File: config.mk
export PLATFORM = asap7
export DESIGN_NAME = alu_sequencer
export DESIGN_NICKNAME = d
export VERILOG_FILES = /design/src/rtl/alu_sequencer.sv
export SDC_FILE = /design/constraint.sdc
export NUM_CORES = 1
export LEC_CHECK = 0
export BUFFER_PORTS_ARGS = -buffer_cell BUFx2_ASAP7_75t_R
export CORE_MARGIN = 1.5
export CORE_UTILIZATION = 30
export CORNER = BC
export CTS_BUF_LIST = BUFx16f_ASAP7_75t_R
export CTS_CLUSTER_DIAMETER = 10
export DETAILED_ROUTE_END_ITERATION = 7
export GPL_TIMING_DRIVEN = 0
export SLEW_MARGIN = 40
export SYNTH_ARGS = -nofsm -noshare
export SYNTH_HDL_FRONTEND = slang
export SYNTH_SLANG_ARGS = --single-unit
File: constraint.sdc
# times in ps, capacitances in fF
create_clock -name i_clock -period 350 [get_ports i_clock]
set_input_delay 52.5 -clock i_clock [delete_from_list [all_inputs] [get_ports i_clock]]
set_output_delay 52.5 -clock i_clock [all_outputs]
set_load 3 [all_outputs]
File: src/rtl/alu_sequencer.sv
// alu_sequencer: multicycle request/response controller that feeds a combinational ALU and owns the Z register
// Ports:
//   i_clock, i_clear (sync active-low reset)
//   request : i_req_valid, o_req_ready, i_req_opcode[4:0], i_req_ra[31:0], i_req_rb[31:0]
//   ALU     : o_alu_a[31:0], o_alu_b[31:0], o_alu_op[4:0] (registered, held through EXEC), i_alu_rc[63:0]
//   response: o_rsp_valid, i_rsp_ready, o_zhi[31:0], o_zlo[31:0], o_rsp_err
//   status  : o_busy, o_op_count[15:0]
module alu_sequencer #(
  parameter int ALU_CYCLES = 1,
  parameter int MUL_CYCLES = 4,
  parameter int DIV_CYCLES = 8
) (
  input  logic        i_clock,
  input  logic        i_clear,
  input  logic        i_req_valid,
  output logic        o_req_ready,
  input  logic [4:0]  i_req_opcode,
  input  logic [31:0] i_req_ra,
  input  logic [31:0] i_req_rb,
  output logic [31:0] o_alu_a,
  output logic [31:0] o_alu_b,
  output logic [4:0]  o_alu_op,
  input  logic [63:0] i_alu_rc,
  output logic        o_rsp_valid,
  input  logic        i_rsp_ready,
  output logic [31:0] o_zhi,
  output logic [31:0] o_zlo,
  output logic        o_rsp_err,
  output logic        o_busy,
  output logic [15:0] o_op_count
);
  localparam logic [4:0] OP_MUL = 5'b01111;
  localparam logic [4:0] OP_DIV = 5'b10000;
  typedef enum logic [1:0] {IDLE, EXEC, RESP} state_t;
  state_t      r_state;
  logic [7:0]  r_cnt;
  logic [31:0] r_alu_a, r_alu_b, r_zhi, r_zlo;
  logic [4:0]  r_alu_op;
  logic        r_rsp_valid, r_rsp_err;
  logic [15:0] r_op_count;
  logic        w_legal, w_div0;
  logic [7:0]  w_cnt_init;
  always_comb begin
    w_legal = i_req_opcode inside {5'b00011, 5'b00100, 5'b00101, 5'b00110, 5'b00111, 5'b01000,
                                   5'b01001, 5'b01010, 5'b01011, OP_MUL, OP_DIV, 5'b10001, 5'b10010};
    w_div0 = (i_req_opcode == OP_DIV) && (i_req_rb == 32'd0);
    // cnt is loaded with N-1 so the capture lands exactly N edges after accept
    w_cnt_init = (i_req_opcode == OP_MUL) ? 8'(MUL_CYCLES - 1) :
                 (i_req_opcode == OP_DIV) ? 8'(DIV_CYCLES - 1) : 8'(ALU_CYCLES - 1);
  end
  always_ff @(posedge i_clock) begin
    if (!i_clear) begin
      r_state     <= IDLE;
      r_cnt       <= 8'd0;
      r_alu_a     <= 32'd0;
      r_alu_b     <= 32'd0;
      r_alu_op    <= 5'd0;
      r_zhi       <= 32'd0;
      r_zlo       <= 32'd0;
      r_rsp_valid <= 1'b0;
      r_rsp_err   <= 1'b0;
      r_op_count  <= 16'd0;
    end else begin
      case (r_state)
        IDLE: if (i_req_valid) begin
          if (w_legal && !w_div0) begin
            r_alu_a  <= i_req_ra;
            r_alu_b  <= i_req_rb;
            r_alu_op <= i_req_opcode;
            r_cnt    <= w_cnt_init;
            r_state  <= EXEC;
          end else begin
            // rejected requests skip the ALU and answer immediately with a zero result
            r_zhi       <= 32'd0;
            r_zlo       <= 32'd0;
            r_rsp_err   <= 1'b1;
            r_rsp_valid <= 1'b1;
            r_state     <= RESP;
          end
        end
        EXEC: if (r_cnt != 8'd0) begin
          r_cnt <= r_cnt - 8'd1;
        end else begin
          r_zhi       <= i_alu_rc[63:32];
          r_zlo       <= i_alu_rc[31:0];
          r_rsp_err   <= 1'b0;
          r_rsp_valid <= 1'b1;
          r_state     <= RESP;
        end
        RESP: if (i_rsp_ready) begin
          r_rsp_valid <= 1'b0;
          r_op_count  <= r_op_count + 16'd1;
          r_state     <= IDLE;
        end
        default: r_state <= IDLE;
      endcase
    end
  end
  assign o_req_ready = (r_state == IDLE);
  assign o_busy      = (r_state != IDLE);
  assign o_alu_a     = r_alu_a;
  assign o_alu_b     = r_alu_b;
  assign o_alu_op    = r_alu_op;
  assign o_zhi       = r_zhi;
  assign o_zlo       = r_zlo;
  assign o_rsp_valid = r_rsp_valid;
  assign o_rsp_err   = r_rsp_err;
  assign o_op_count  = r_op_count;
endmodule

==> results.yml, run 1 <==
status:
  outcome: "completed"
synthesis:
  synth_cell_types: 37
  synthFlopType: "DFFHQNx1"
  synth.area.top_cells: "DFFHQNx1 (44%), AO21x1 (11%), OA211x2 (7.6%)"
  ys_warn_count: 1
  async_reset_ff_share_pct: 0
  syn-mean-instance-area_sq_um: 0.125
  synthTopCellsByCount: "DFFHQNx1 (161), INVx1 (159), AO21x1 (140)"
  synth_top_area_cell: "DFFHQNx1"
  synth_fp_nets: 997
  synth.most_common_cell: "DFFHQNx1"
  synth-seq-cells: 161
  synth-seq-area-share_pct: 43.8
  syn_area_sq_um: 107
  syn_inst: 860
  yosysTopAreaCellShare_pct: 43.8
setup_path:
  crit_required_ps: 392
  critPathTopFamily: "simple AND/OR/NAND/NOR gates"
  critPathSlowestCell: "DFFHQNx1"
  startpoint: "r_state[0]$_SDFFE_PN0P_"
  critPathLaunchType: "flop"
  worstSetupPathType: "reg2reg"
  crit_buf_inv: 2
  cp.arrival_ps: 299
  cpPeakStageDelay_ps: 46
  cp_cell_sequence: "INVx1 -> NAND2x1 -> AOI21x1 -> NOR2x2 -> BUFx2 -> AND5x1 -> AO21x2"
  critical_path.max_fanout: 10
  cp-end-kind: "flop"
  r2r_start: "r_state[0]$_SDFFE_PN0P_"
clock_network:
  cts_buffers: 17
  cts_setup_buffers: 0
  ctsResizeCount: 0
  clockBufferDepth: 2
  insertion_delay_ps: 48
  cts-root-buf: "BUFx16f"
  cts_tree: "done"
  cts_num_sinks: 161
  clk_pin_slew_ps: 12
  htreeDepth: 4
  ctsHoldBuffers: 0
global_route:
  track_usage_pct: 7.78
  grt_pass1_vias: 8365
  grt_pass1_wl_um: 4730
  grt_max_degree: 17
  grt.overflow.total: 0
detailed_routing:
  vias: 8957
  wl_um: 3160
  vias_per_cell: 6.79
  antenna_left: 0
  drc: 0
  drt-initial-drc-count: 130
  drt_pass1_iterations: 3
  wl_per_cell_um: 2.40
final_layout:
  utilization_pct: 39.8
  fill_cells: 1788
  fin_area_sq_um: 140
  diodes: 0
  area_delta_synth_final_pct: 30.4
  drive_above_1_share_pct: 48.3
  fin_nets: 1305
floorplanning:
  start_util_pct: 30.6
  io_pins: 290
  core_area_sq_um: 351
  die_w_um: 21.9
  core.rowCount: 69
  die_area_sq_um: 480
  die_h_um: 21.9
sta:
  whs_ps: 22.8
  drv_slew: 0
  fmax_mhz: 3900
  setup_viol: 0
  setup_tns_ps: 0
  relSlewSlack_pct: 80.3
  hold_viol_final: 0
  period_minus_slack_ps: 256
  worst_pin_slew_ps: 63.1
  finalCritPeriodShare_pct: 73.2
  grt_setup_unrepaired: "false"
  skew_ps: 5.04
power_and_ir_drop:
  finalPower_w: 0.00201
  p_per_area_nw_per_um2: 14400
  leakagePower_nw: 91.9
  peakVddDrop_mv: 5.75
hold_path:
  hold_start: "i_req_ra[10]"
  hold_class: "in2reg"
placement:
  gp_congestion: 0.568
  hpwl_um: 2480
  post_dp_cell_area_sq_um: 132
  portBuffers: 289
run:
  cap_violations: 0
==> power breakdown <==
part | switching, W | internal (W)
clock | 0.000332 | 0.000536
combinational | 0.000207 | 0.000171
sequential | 0.0000115 | 0.000751
total | 0.000551 | 0.00146
==> worst paths after layout <==
path | end | slack (ps) | depth (start not counted)
worst max-delay path | o_zhi[17]$_SDFFE_PN0P_ | 94 | 7
worst min-delay path | o_alu_a[10]$_SDFFE_PN0P_ | 23 | 2
worst max register to register | o_zhi[17]$_SDFFE_PN0P_ | 94 | 7
worst min register to register | r_cnt[7]$_SDFFE_PN0P_ | 37 | 1
==> per-stage QoR <==
| stage | worst slack, ps | cells |
|---|---|---|
| floorplan | 109 | 860 |
| global placement | 69.8 | 1287 |
| detailed placement | 69.2 | 1287 |
| CTS | 96.8 | 1319 |
| global route | 85.0 | 1319 |
| finish | 93.9 | 1319 |
==> state kept, by name, summed over array words and instances (netlist names) <==
register and flops:
o_alu_op 5, o_alu_a 32, o_rsp_valid 1, o_zhi 32, r_state 2, o_rsp_err 1, o_alu_b 32, r_cnt 8
o_op_count 16, o_zlo 32
==> kinds of logic after synthesis <==
| group | Yosys count | share of synthesized area [%] |
|---|---|---|
| xor gates and xnor gates | 5 | 0.761 |
| and+or+nand+nor | 216 | 20.0 |
| DFF | 161 | 43.8 |
| AOI/OAI and AO/OA | 243 | 23.3 |
| buffers and inverters | 235 | 12.2 |
==> worst reg2reg max path: stages, from the launching register on <==
cell and delay, ps:
DFFHQNx1 46, INVx1 27, NAND2x1 28, AOI21x1 42, NOR2x2 31, BUFx2 33
AND5x1 26, AO21x2 18
==> area by class of cell <==
type | instances | area [sq um] | area share [%]
Buffer | 76 | 6.15 | 4.40
Timing Repair Buffer | 289 | 21.1 | 15.1
Inverter | 159 | 6.95 | 4.97
Clock inverter | 12 | 1.11 | 0.792
Sequential cell | 161 | 46.9 | 33.6
Clock buffer | 20 | 6.42 | 4.59
Multi-Input combinational cell | 464 | 47.2 | 33.8
Tap cell | 138 | 4.02 | 2.88
==> placed cells by master, fill, tap and decap left out, types with 2 or more instances in the layout <==
cell        n
NOR2x1      4
BUFx3       9
AOI211x1    2
INVx5       3
AND5x1     64
OR5x1       7
OA222x2     4
INVx2       3
OA21x2      3
NOR3x1      2
OA211x2    70
OAI22x1     4
BUFx16f    20
AO21x1    140
OR4x1       5
AND3x1     16
NAND2x1    18
AND4x1      2
BUFx6f      6
INVx1     161
OR2x2      14
OAI21x1     7
OR3x1       9
AND2x2     72
BUFx2     349
XNOR2x2     4
DFFHQNx1  161
INVx3       3
AO21x2      4
AOI21x1     3
==> per-layer routing <==
| metal | up-vias | GRT usage (%) | wire length, um |
|---|---|---|---|
| M7 | - | 0 | 0 |
| M6 | 0 | 0 | 0 |
| M5 | 2 | 2.42 | 135 |
| M4 | 126 | 6.28 | 533 |
| M3 | 629 | 12.8 | 1240 |
| M2 | 4636 | 17.2 | 1250 |
| M1 | 3564 | - | - |
(Power assumes the default switching activity.)
==> run 2, diff against run 1 <==
--- a/config.mk
+++ b/config.mk
@@ -5,6 +5,7 @@
 export SDC_FILE = /design/constraint.sdc
 export NUM_CORES = 1
 export LEC_CHECK = 0
+export ABC_AREA = 1
 export BUFFER_PORTS_ARGS = -buffer_cell BUFx2_ASAP7_75t_R
 export CORE_MARGIN = 1.5
 export CORE_UTILIZATION = 30
==> constraint.sdc (replaced) <==
# times in ps, capacitances in fF
create_clock -name i_clock -period 210 [get_ports i_clock]
set_input_delay 31.5 -clock i_clock [delete_from_list [all_inputs] [get_ports i_clock]]
set_output_delay 31.5 -clock i_clock [all_outputs]
set_load 3 [all_outputs]
==> run 2 against run 1 <==
Effect of this change: the flow now finishes with violations (setup timing); die area grew 13%; via count increased by 9.3%; sequential cell count did not move; first-iteration DRC count down 6.2%; clock power is 68% higher; combinational power rose to 3.2 times the previous value; synthesized cell count up 14%; routed wire length rose by 5.6%.
==> results.yml, run 2 <==
synthesis:
  synth.area.top_cells: "DFFHQNx1 (38%), AOI21x1 (13%), NAND3x1 (8.7%)"
  synth_fp_nets: 1117
  synthSimpleGateAreaFrac_pct: 22.0
  synth-seq-cells: 161
  syn_inst: 980
  synth-xor-area-share_pct: 0
  syn-mean-instance-area_sq_um: 0.126
  synth-seq-area-share_pct: 37.9
  yosysTopAreaCellShare_pct: 37.9
  synth.most_common_cell: "INVx1"
  synth-compound-area-share_pct: 28.3
  synthFlopType: "DFFHQNx1"
  synth_fa_ha_area_share_pct: 0
  synth_comb_area_leader: "compound AO/OA/AOI/OAI gates"
  synth_cell_types: 25
  syn_area_sq_um: 124
  synth_top_area_cell: "DFFHQNx1"
  async_reset_ff_share_pct: 0
  synthTopCellsByCount: "INVx1 (175), DFFHQNx1 (161), AOI21x1 (141)"
  ys_warn_count: 1
sta:
  period_minus_slack_ps: 219
  setup_viol: 66
  relSlewSlack_pct: 79.5
  setup_slack_ps: -8.70
  finalCritPeriodShare_pct: 104
  worst_pin_slew_ps: 65.7
  hold_viol_final: 0
  whs_ps: 7.57
  fmax_mhz: 4570
  skew_ps: 4.22
  drv_slew: 0
  grt_setup_unrepaired: "true"
  setup_tns_ps: -333
final_layout:
  fin_nets: 1521
  diodes: 0
  drive_above_1_share_pct: 43.3
  final_cell_mix: "BUFx2 (402), INVx1 (176), DFFHQNx1 (161), AOI21x1 (141), OAI21x1 (82)"
  area_delta_synth_final_pct: 35.3
  utilization_pct: 41.4
  layout_commonest_cell: "BUFx2"
  fill_cells: 2007
  fin_area_sq_um: 168
status:
  outcome: "finished, violations left"
  violations: "setup timing"
clock_network:
  cts_num_sinks: 161
  clk_pin_slew_ps: 11
  cts_tree: "done"
  htreeDepth: 4
  insertion_delay_ps: 48
  clockBufferDepth: 2
  cts-root-buf: "BUFx16f"
  cts_buffers: 17
placement:
  post_dp_cell_area_sq_um: 149
  gp_congestion: 0.549
  place_ws_ps: -36.2
  hpwl_um: 2580
  portBuffers: 288
setup_path:
  cpPeakStageDelay_ps: 43
  r2r_start: "r_cnt[1]$_SDFFE_PN0P_"
  worstSetupPathType: "reg2reg"
  cp.arrival_ps: 260
  startpoint: "r_cnt[1]$_SDFFE_PN0P_"
  cp-end-kind: "flop"
  critPathLaunchType: "flop"
  crit_required_ps: 251
  critical_path.max_fanout: 11
  critPathSlowestCell: "DFFHQNx1"
  cp_cell_sequence: "NAND2x2 -> NOR2x2 -> NAND3x2 -> NOR2x2 -> NAND3x1 -> AOI21x1 -> BUFx6f -> BUFx12f -> BUFx12f -> NAND3x1 -> AOI21x1"
floorplanning:
  core.rowCount: 74
  die_h_um: 23.3
  die_w_um: 23.3
  core_area_sq_um: 405
  io_pins: 290
  die_area_sq_um: 543
  start_util_pct: 30.6
detailed_routing:
  drc: 0
  drt_pass1_iterations: 4
  drt-initial-drc-count: 122
  vias: 9794
  wl_um: 3340
  wl_per_cell_um: 2.16
  vias_per_cell: 6.35
  antenna_left: 0
hold_path:
  hold_class: "in2reg"
  hold_start: "i_req_ra[2]"
global_route:
  use_m3_pct: 13.8
  m4_usage_pct: 4.55
  grt.overflow.total: 0
  grt_pass1_wl_um: 5040
  grt_pass1_vias: 9334
  track_usage_pct: 7.41
  grt_busiest_layer: "M2"
  grt_max_degree: 17
  grtUsagem2_pct: 15.9
run:
  cap_violations: 0
power_and_ir_drop:
  peakVddDrop_mv: 7.65
  leakagePower_nw: 106
  p_per_area_nw_per_um2: 23800
[run 2: cell count changes after synthesis, moves of 63 or more]
| cell | before | now |
|---|---|---|
| OA21x2 | 3 | 76 |
| NAND3x1 | 0 | 67 |
| AOI21x1 | 3 | 141 |
| OAI21x1 | 7 | 82 |
| AND5x1 | 64 | 0 |
| AO21x1 | 140 | 12 |
| AND3x1 | 16 | 79 |
| OA211x2 | 70 | 0 |
[run 2: metal layers]
layer	wire length, um	vias up	part of all wire, %
M4	431	138	13
M6	0	0	0
M5	134	0	4.0
M1	-	3963	-
M7	0	-	0
M2	1290	5165	39
M3	1480	528	44
[run 2: path summary, 6_finish.rpt]
check / endpoint / slack [ps] / cells past startpoint
setup / recovery: o_zhi[12]$_SDFFE_PN0P_ / -9 / 11
hold reg to reg: o_op_count[6]$_SDFFE_PN0P_ / 36 / 1
hold / removal: o_alu_a[2]$_SDFFE_PN0P_ / 8 / 3
setup reg to reg: o_zhi[12]$_SDFFE_PN0P_ / -9 / 11
[run 2: area by class of cell]
type	count	area [sq um]	area share, %
plain buffers	78	8.44	5.04
clock buffers	21	6.74	4.02
clock inverters	9	0.612	0.366
inverters	179	7.93	4.73
multi-input cells	562	63.2	37.7
flip-flops and latches	161	46.9	28.0
well taps	148	4.32	2.58
repair buffers	385	29.4	17.5
[run 2: power by group]
group | switching, W | internal, W
Sequential | 0.0000512 | 0.00128
Combinational | 0.000689 | 0.000512
Clock | 0.000533 | 0.000927
Total | 0.00127 | 0.00272
[run 2: logic make-up after synthesis]
family | count (synthesis)
AOI/OAI and AO/OA | 312
buffers and inverters | 257
and+or+nand+nor | 250
DFF | 161
[run 2: worst max-delay path: cells and delay by family, from the launching register on]
kind	cells	cell delay (ps)
buffers and inverters	3	54
flip-flops	1	43
AO/OA/AOI/OAI	2	24
AND/OR/NAND/NOR	6	84
[run 2: what timing repair did]
item / 4_1_cts / 5_1_grt
setup buffers: 8 / 12
pin swaps: 8 / 10
hold endpoints to repair: 69 / 0
setup endpoints to repair: 77 / 139
hold buffers: 69 / 0
gates cloned: 4 / 4
resized for setup: 35 / 15
[run 2: per-stage QoR]
| step | total power [W] | instances |
|---|---|---|
| 2_1_floorplan | 0.00214 | 980 |
| 3_5_place_dp | 0.00237 | 1416 |
| 4_1_cts | 0.00398 | 1527 |
| 6_report | 0.00399 | 1543 |
| 3_3_place_gp | 0.00236 | 1416 |
| 5_1_grt | 0.00410 | 1543 |
==> run 3, diff against run 2 <==
--- a/config.mk
+++ b/config.mk
@@ -8,7 +8,7 @@
 export ABC_AREA = 1
 export BUFFER_PORTS_ARGS = -buffer_cell BUFx2_ASAP7_75t_R
 export CORE_MARGIN = 1.5
-export CORE_UTILIZATION = 30
+export CORE_UTILIZATION = 25
 export CORNER = BC
 export CTS_BUF_LIST = BUFx16f_ASAP7_75t_R
 export CTS_CLUSTER_DIAMETER = 10
==> run 3 against run 2 <==
Effect of this change: the flow still finishes with violations (setup timing); final area increased by 1.2%; clock skew increased by 1.0 ps; sequential cell count unchanged; clock power about the same; combinational power about the same; hold slack got worse by 3.7 ps; via count increased by 0.91%; setup slack got worse by 6.5 ps; register-to-register slack got worse by 6 ps; clock-buffer cell count decreased by 2; non-clock buffer count increased by 1.
==> results.yml, run 3 (synthesis results as in run 2) <==
detailed_routing:
  vias_per_cell: 6.34
  drt-initial-drc-count: 148
  drc: 0
  drt_pass1_iterations: 4
  wl_m4_um: 405
  antenna_left: 0
  wl_m3_um: 1550
  vias: 9883
  wl_m2_um: 1410
  wl_per_cell_um: 2.26
  wl_um: 3530
clock_network:
  cts_buffers: 17
  clockBufferDepth: 2
  htreeDepth: 4
  cts_num_sinks: 161
  cts-root-buf: "BUFx16f"
  cts_tree: "done"
  insertion_delay_ps: 49
  clk_pin_slew_ps: 14
setup_path:
  crit_required_ps: 253
  cp_cell_sequence: "NAND2x2 -> NOR2x2 -> NAND3x2 -> NOR2x2 -> NAND3x1 -> AOI21x1 -> BUFx6f -> BUFx6f -> BUFx10 -> NAND3x2 -> AOI21x1"
  cp.arrival_ps: 269
  worstSetupPathType: "reg2reg"
  critPathTopFamily: "simple AND/OR/NAND/NOR gates"
  critical_path.max_fanout: 10
  cpPeakStageDelay_ps: 44
  critPathSlowestCell: "DFFHQNx1"
  crit_buf_inv: 3
  r2r_start: "r_cnt[1]$_SDFFE_PN0P_"
  startpoint: "r_cnt[1]$_SDFFE_PN0P_"
  cp-end-kind: "flop"
  critPathLaunchType: "flop"
sta:
  period_minus_slack_ps: 225
  worst_pin_slew_ps: 92.8
  drv_slew: 0
  fmax_mhz: 4440
  setup_slack_ps: -15.2
  relSlewSlack_pct: 71.0
  finalCritPeriodShare_pct: 107
  skew_ps: 5.25
  hold_viol_final: 0
  setup_viol: 67
  grt_setup_unrepaired: "true"
global_route:
  track_usage_pct: 6.66
  grt_max_degree: 17
  grt.overflow.total: 0
  grt_pass1_wl_um: 5270
  grt_pass1_vias: 9252
final_layout:
  diodes: 0
  utilization_pct: 34.9
  final_cell_mix: "BUFx2 (401), INVx1 (175), DFFHQNx1 (161), AOI21x1 (141), OAI21x1 (82)"
  fill_cells: 2266
  drive_above_1_share_pct: 44.1
  area_delta_synth_final_pct: 37.0
  multi_input_area_sq_um: 64.4
  regArea_sq_um: 46.9
  fin_nets: 1522
  layout_commonest_cell: "BUFx2"
placement:
  hpwl_um: 2670
  place_ws_ps: -36.9
  gp_congestion: 0.543
  portBuffers: 288
floorplanning:
  core.rowCount: 81
  core_area_sq_um: 485
  die_area_sq_um: 638
  die_w_um: 25.3
  die_h_um: 25.3
  start_util_pct: 25.5
  io_pins: 290
hold_path:
  hold_class: "in2reg"
  hold_start: "i_req_rb[25]"
power_and_ir_drop:
  leakagePower_nw: 107
  finalPower_w: 0.00401
  p_per_area_nw_per_um2: 23700
  peakVddDrop_mv: 8.92
status:
  violations: "setup timing"
  outcome: "finished, violations left"
run:
  cap_violations: 0
## run 3: tightest hold or removal path: cells and delay by family
kind / cells / cell delay (ps)
AO/OA/AOI/OAI: 1 / 16
buffers and inverters: 2 / 24
## run 3: power by group
part	switching, W	total, W	leakage, nW	internal, W
clock network	0.000587	0.00145	7.11	0.000866
registers	0.0000510	0.00133	26.4	0.00128
logic	0.000711	0.00123	73.9	0.000520
## run 3: what timing repair did
| item | CTS | global route |
|---|---|---|
| gates cloned | 6 | 2 |
| gates resized for setup | 42 | 19 |
| endpoints found under the hold margin | 68 | 1 |
| setup endpoints to repair | 77 | 122 |
| setup buffers | 13 | 10 |
| pin swaps | 11 | 8 |
| hold buffers | 68 | 1 |
## run 3: through the flow
stage / area [sq um] / cells / hold WS, ps / TNS (ps)
floorplan: 124 / 980 / 35.1 / -7.53
global placement: 150 / 1430 / 36.4 / -3915
detailed placement: 150 / 1430 / 36.4 / -4167
CTS: 167 / 1548 / 2.52 / -1113
global route: 170 / 1560 / 2.20 / -1367
finish: 170 / 1560 / 3.83 / -770
## run 3: final timing paths
path | slack, ps | cells past startpoint | end
setup / recovery | -15 | 11 | o_zlo[17]$_SDFFE_PN0P_
hold / removal | 4 | 3 | o_alu_b[25]$_SDFFE_PN0P_
setup reg to reg | -15 | 11 | o_zlo[17]$_SDFFE_PN0P_
hold reg to reg | 36 | 1 | o_op_count[6]$_SDFFE_PN0P_
## run 3: metal layers
layer | GRT usage, % | part of all wire [%] | vias to the layer above
M7 | 0 | 0 | -
M4 | 4.19 | 11 | 141
M1 | - | - | 3956
M2 | 14.3 | 40 | 5241
M5 | 2.47 | 4.6 | 4
M6 | 0 | 0 | 0
M3 | 12.1 | 44 | 541
## run 3: area by class of cell
class,count,area share [%]
Timing Repair Buffer,387,17.7
Clock buffer,19,3.59
Tap cell,162,2.79
Clock inverter,13,0.825
Inverter,179,4.67
Multi-Input combinational cell,562,38.0
Sequential cell,161,27.7
Buffer,77,4.78
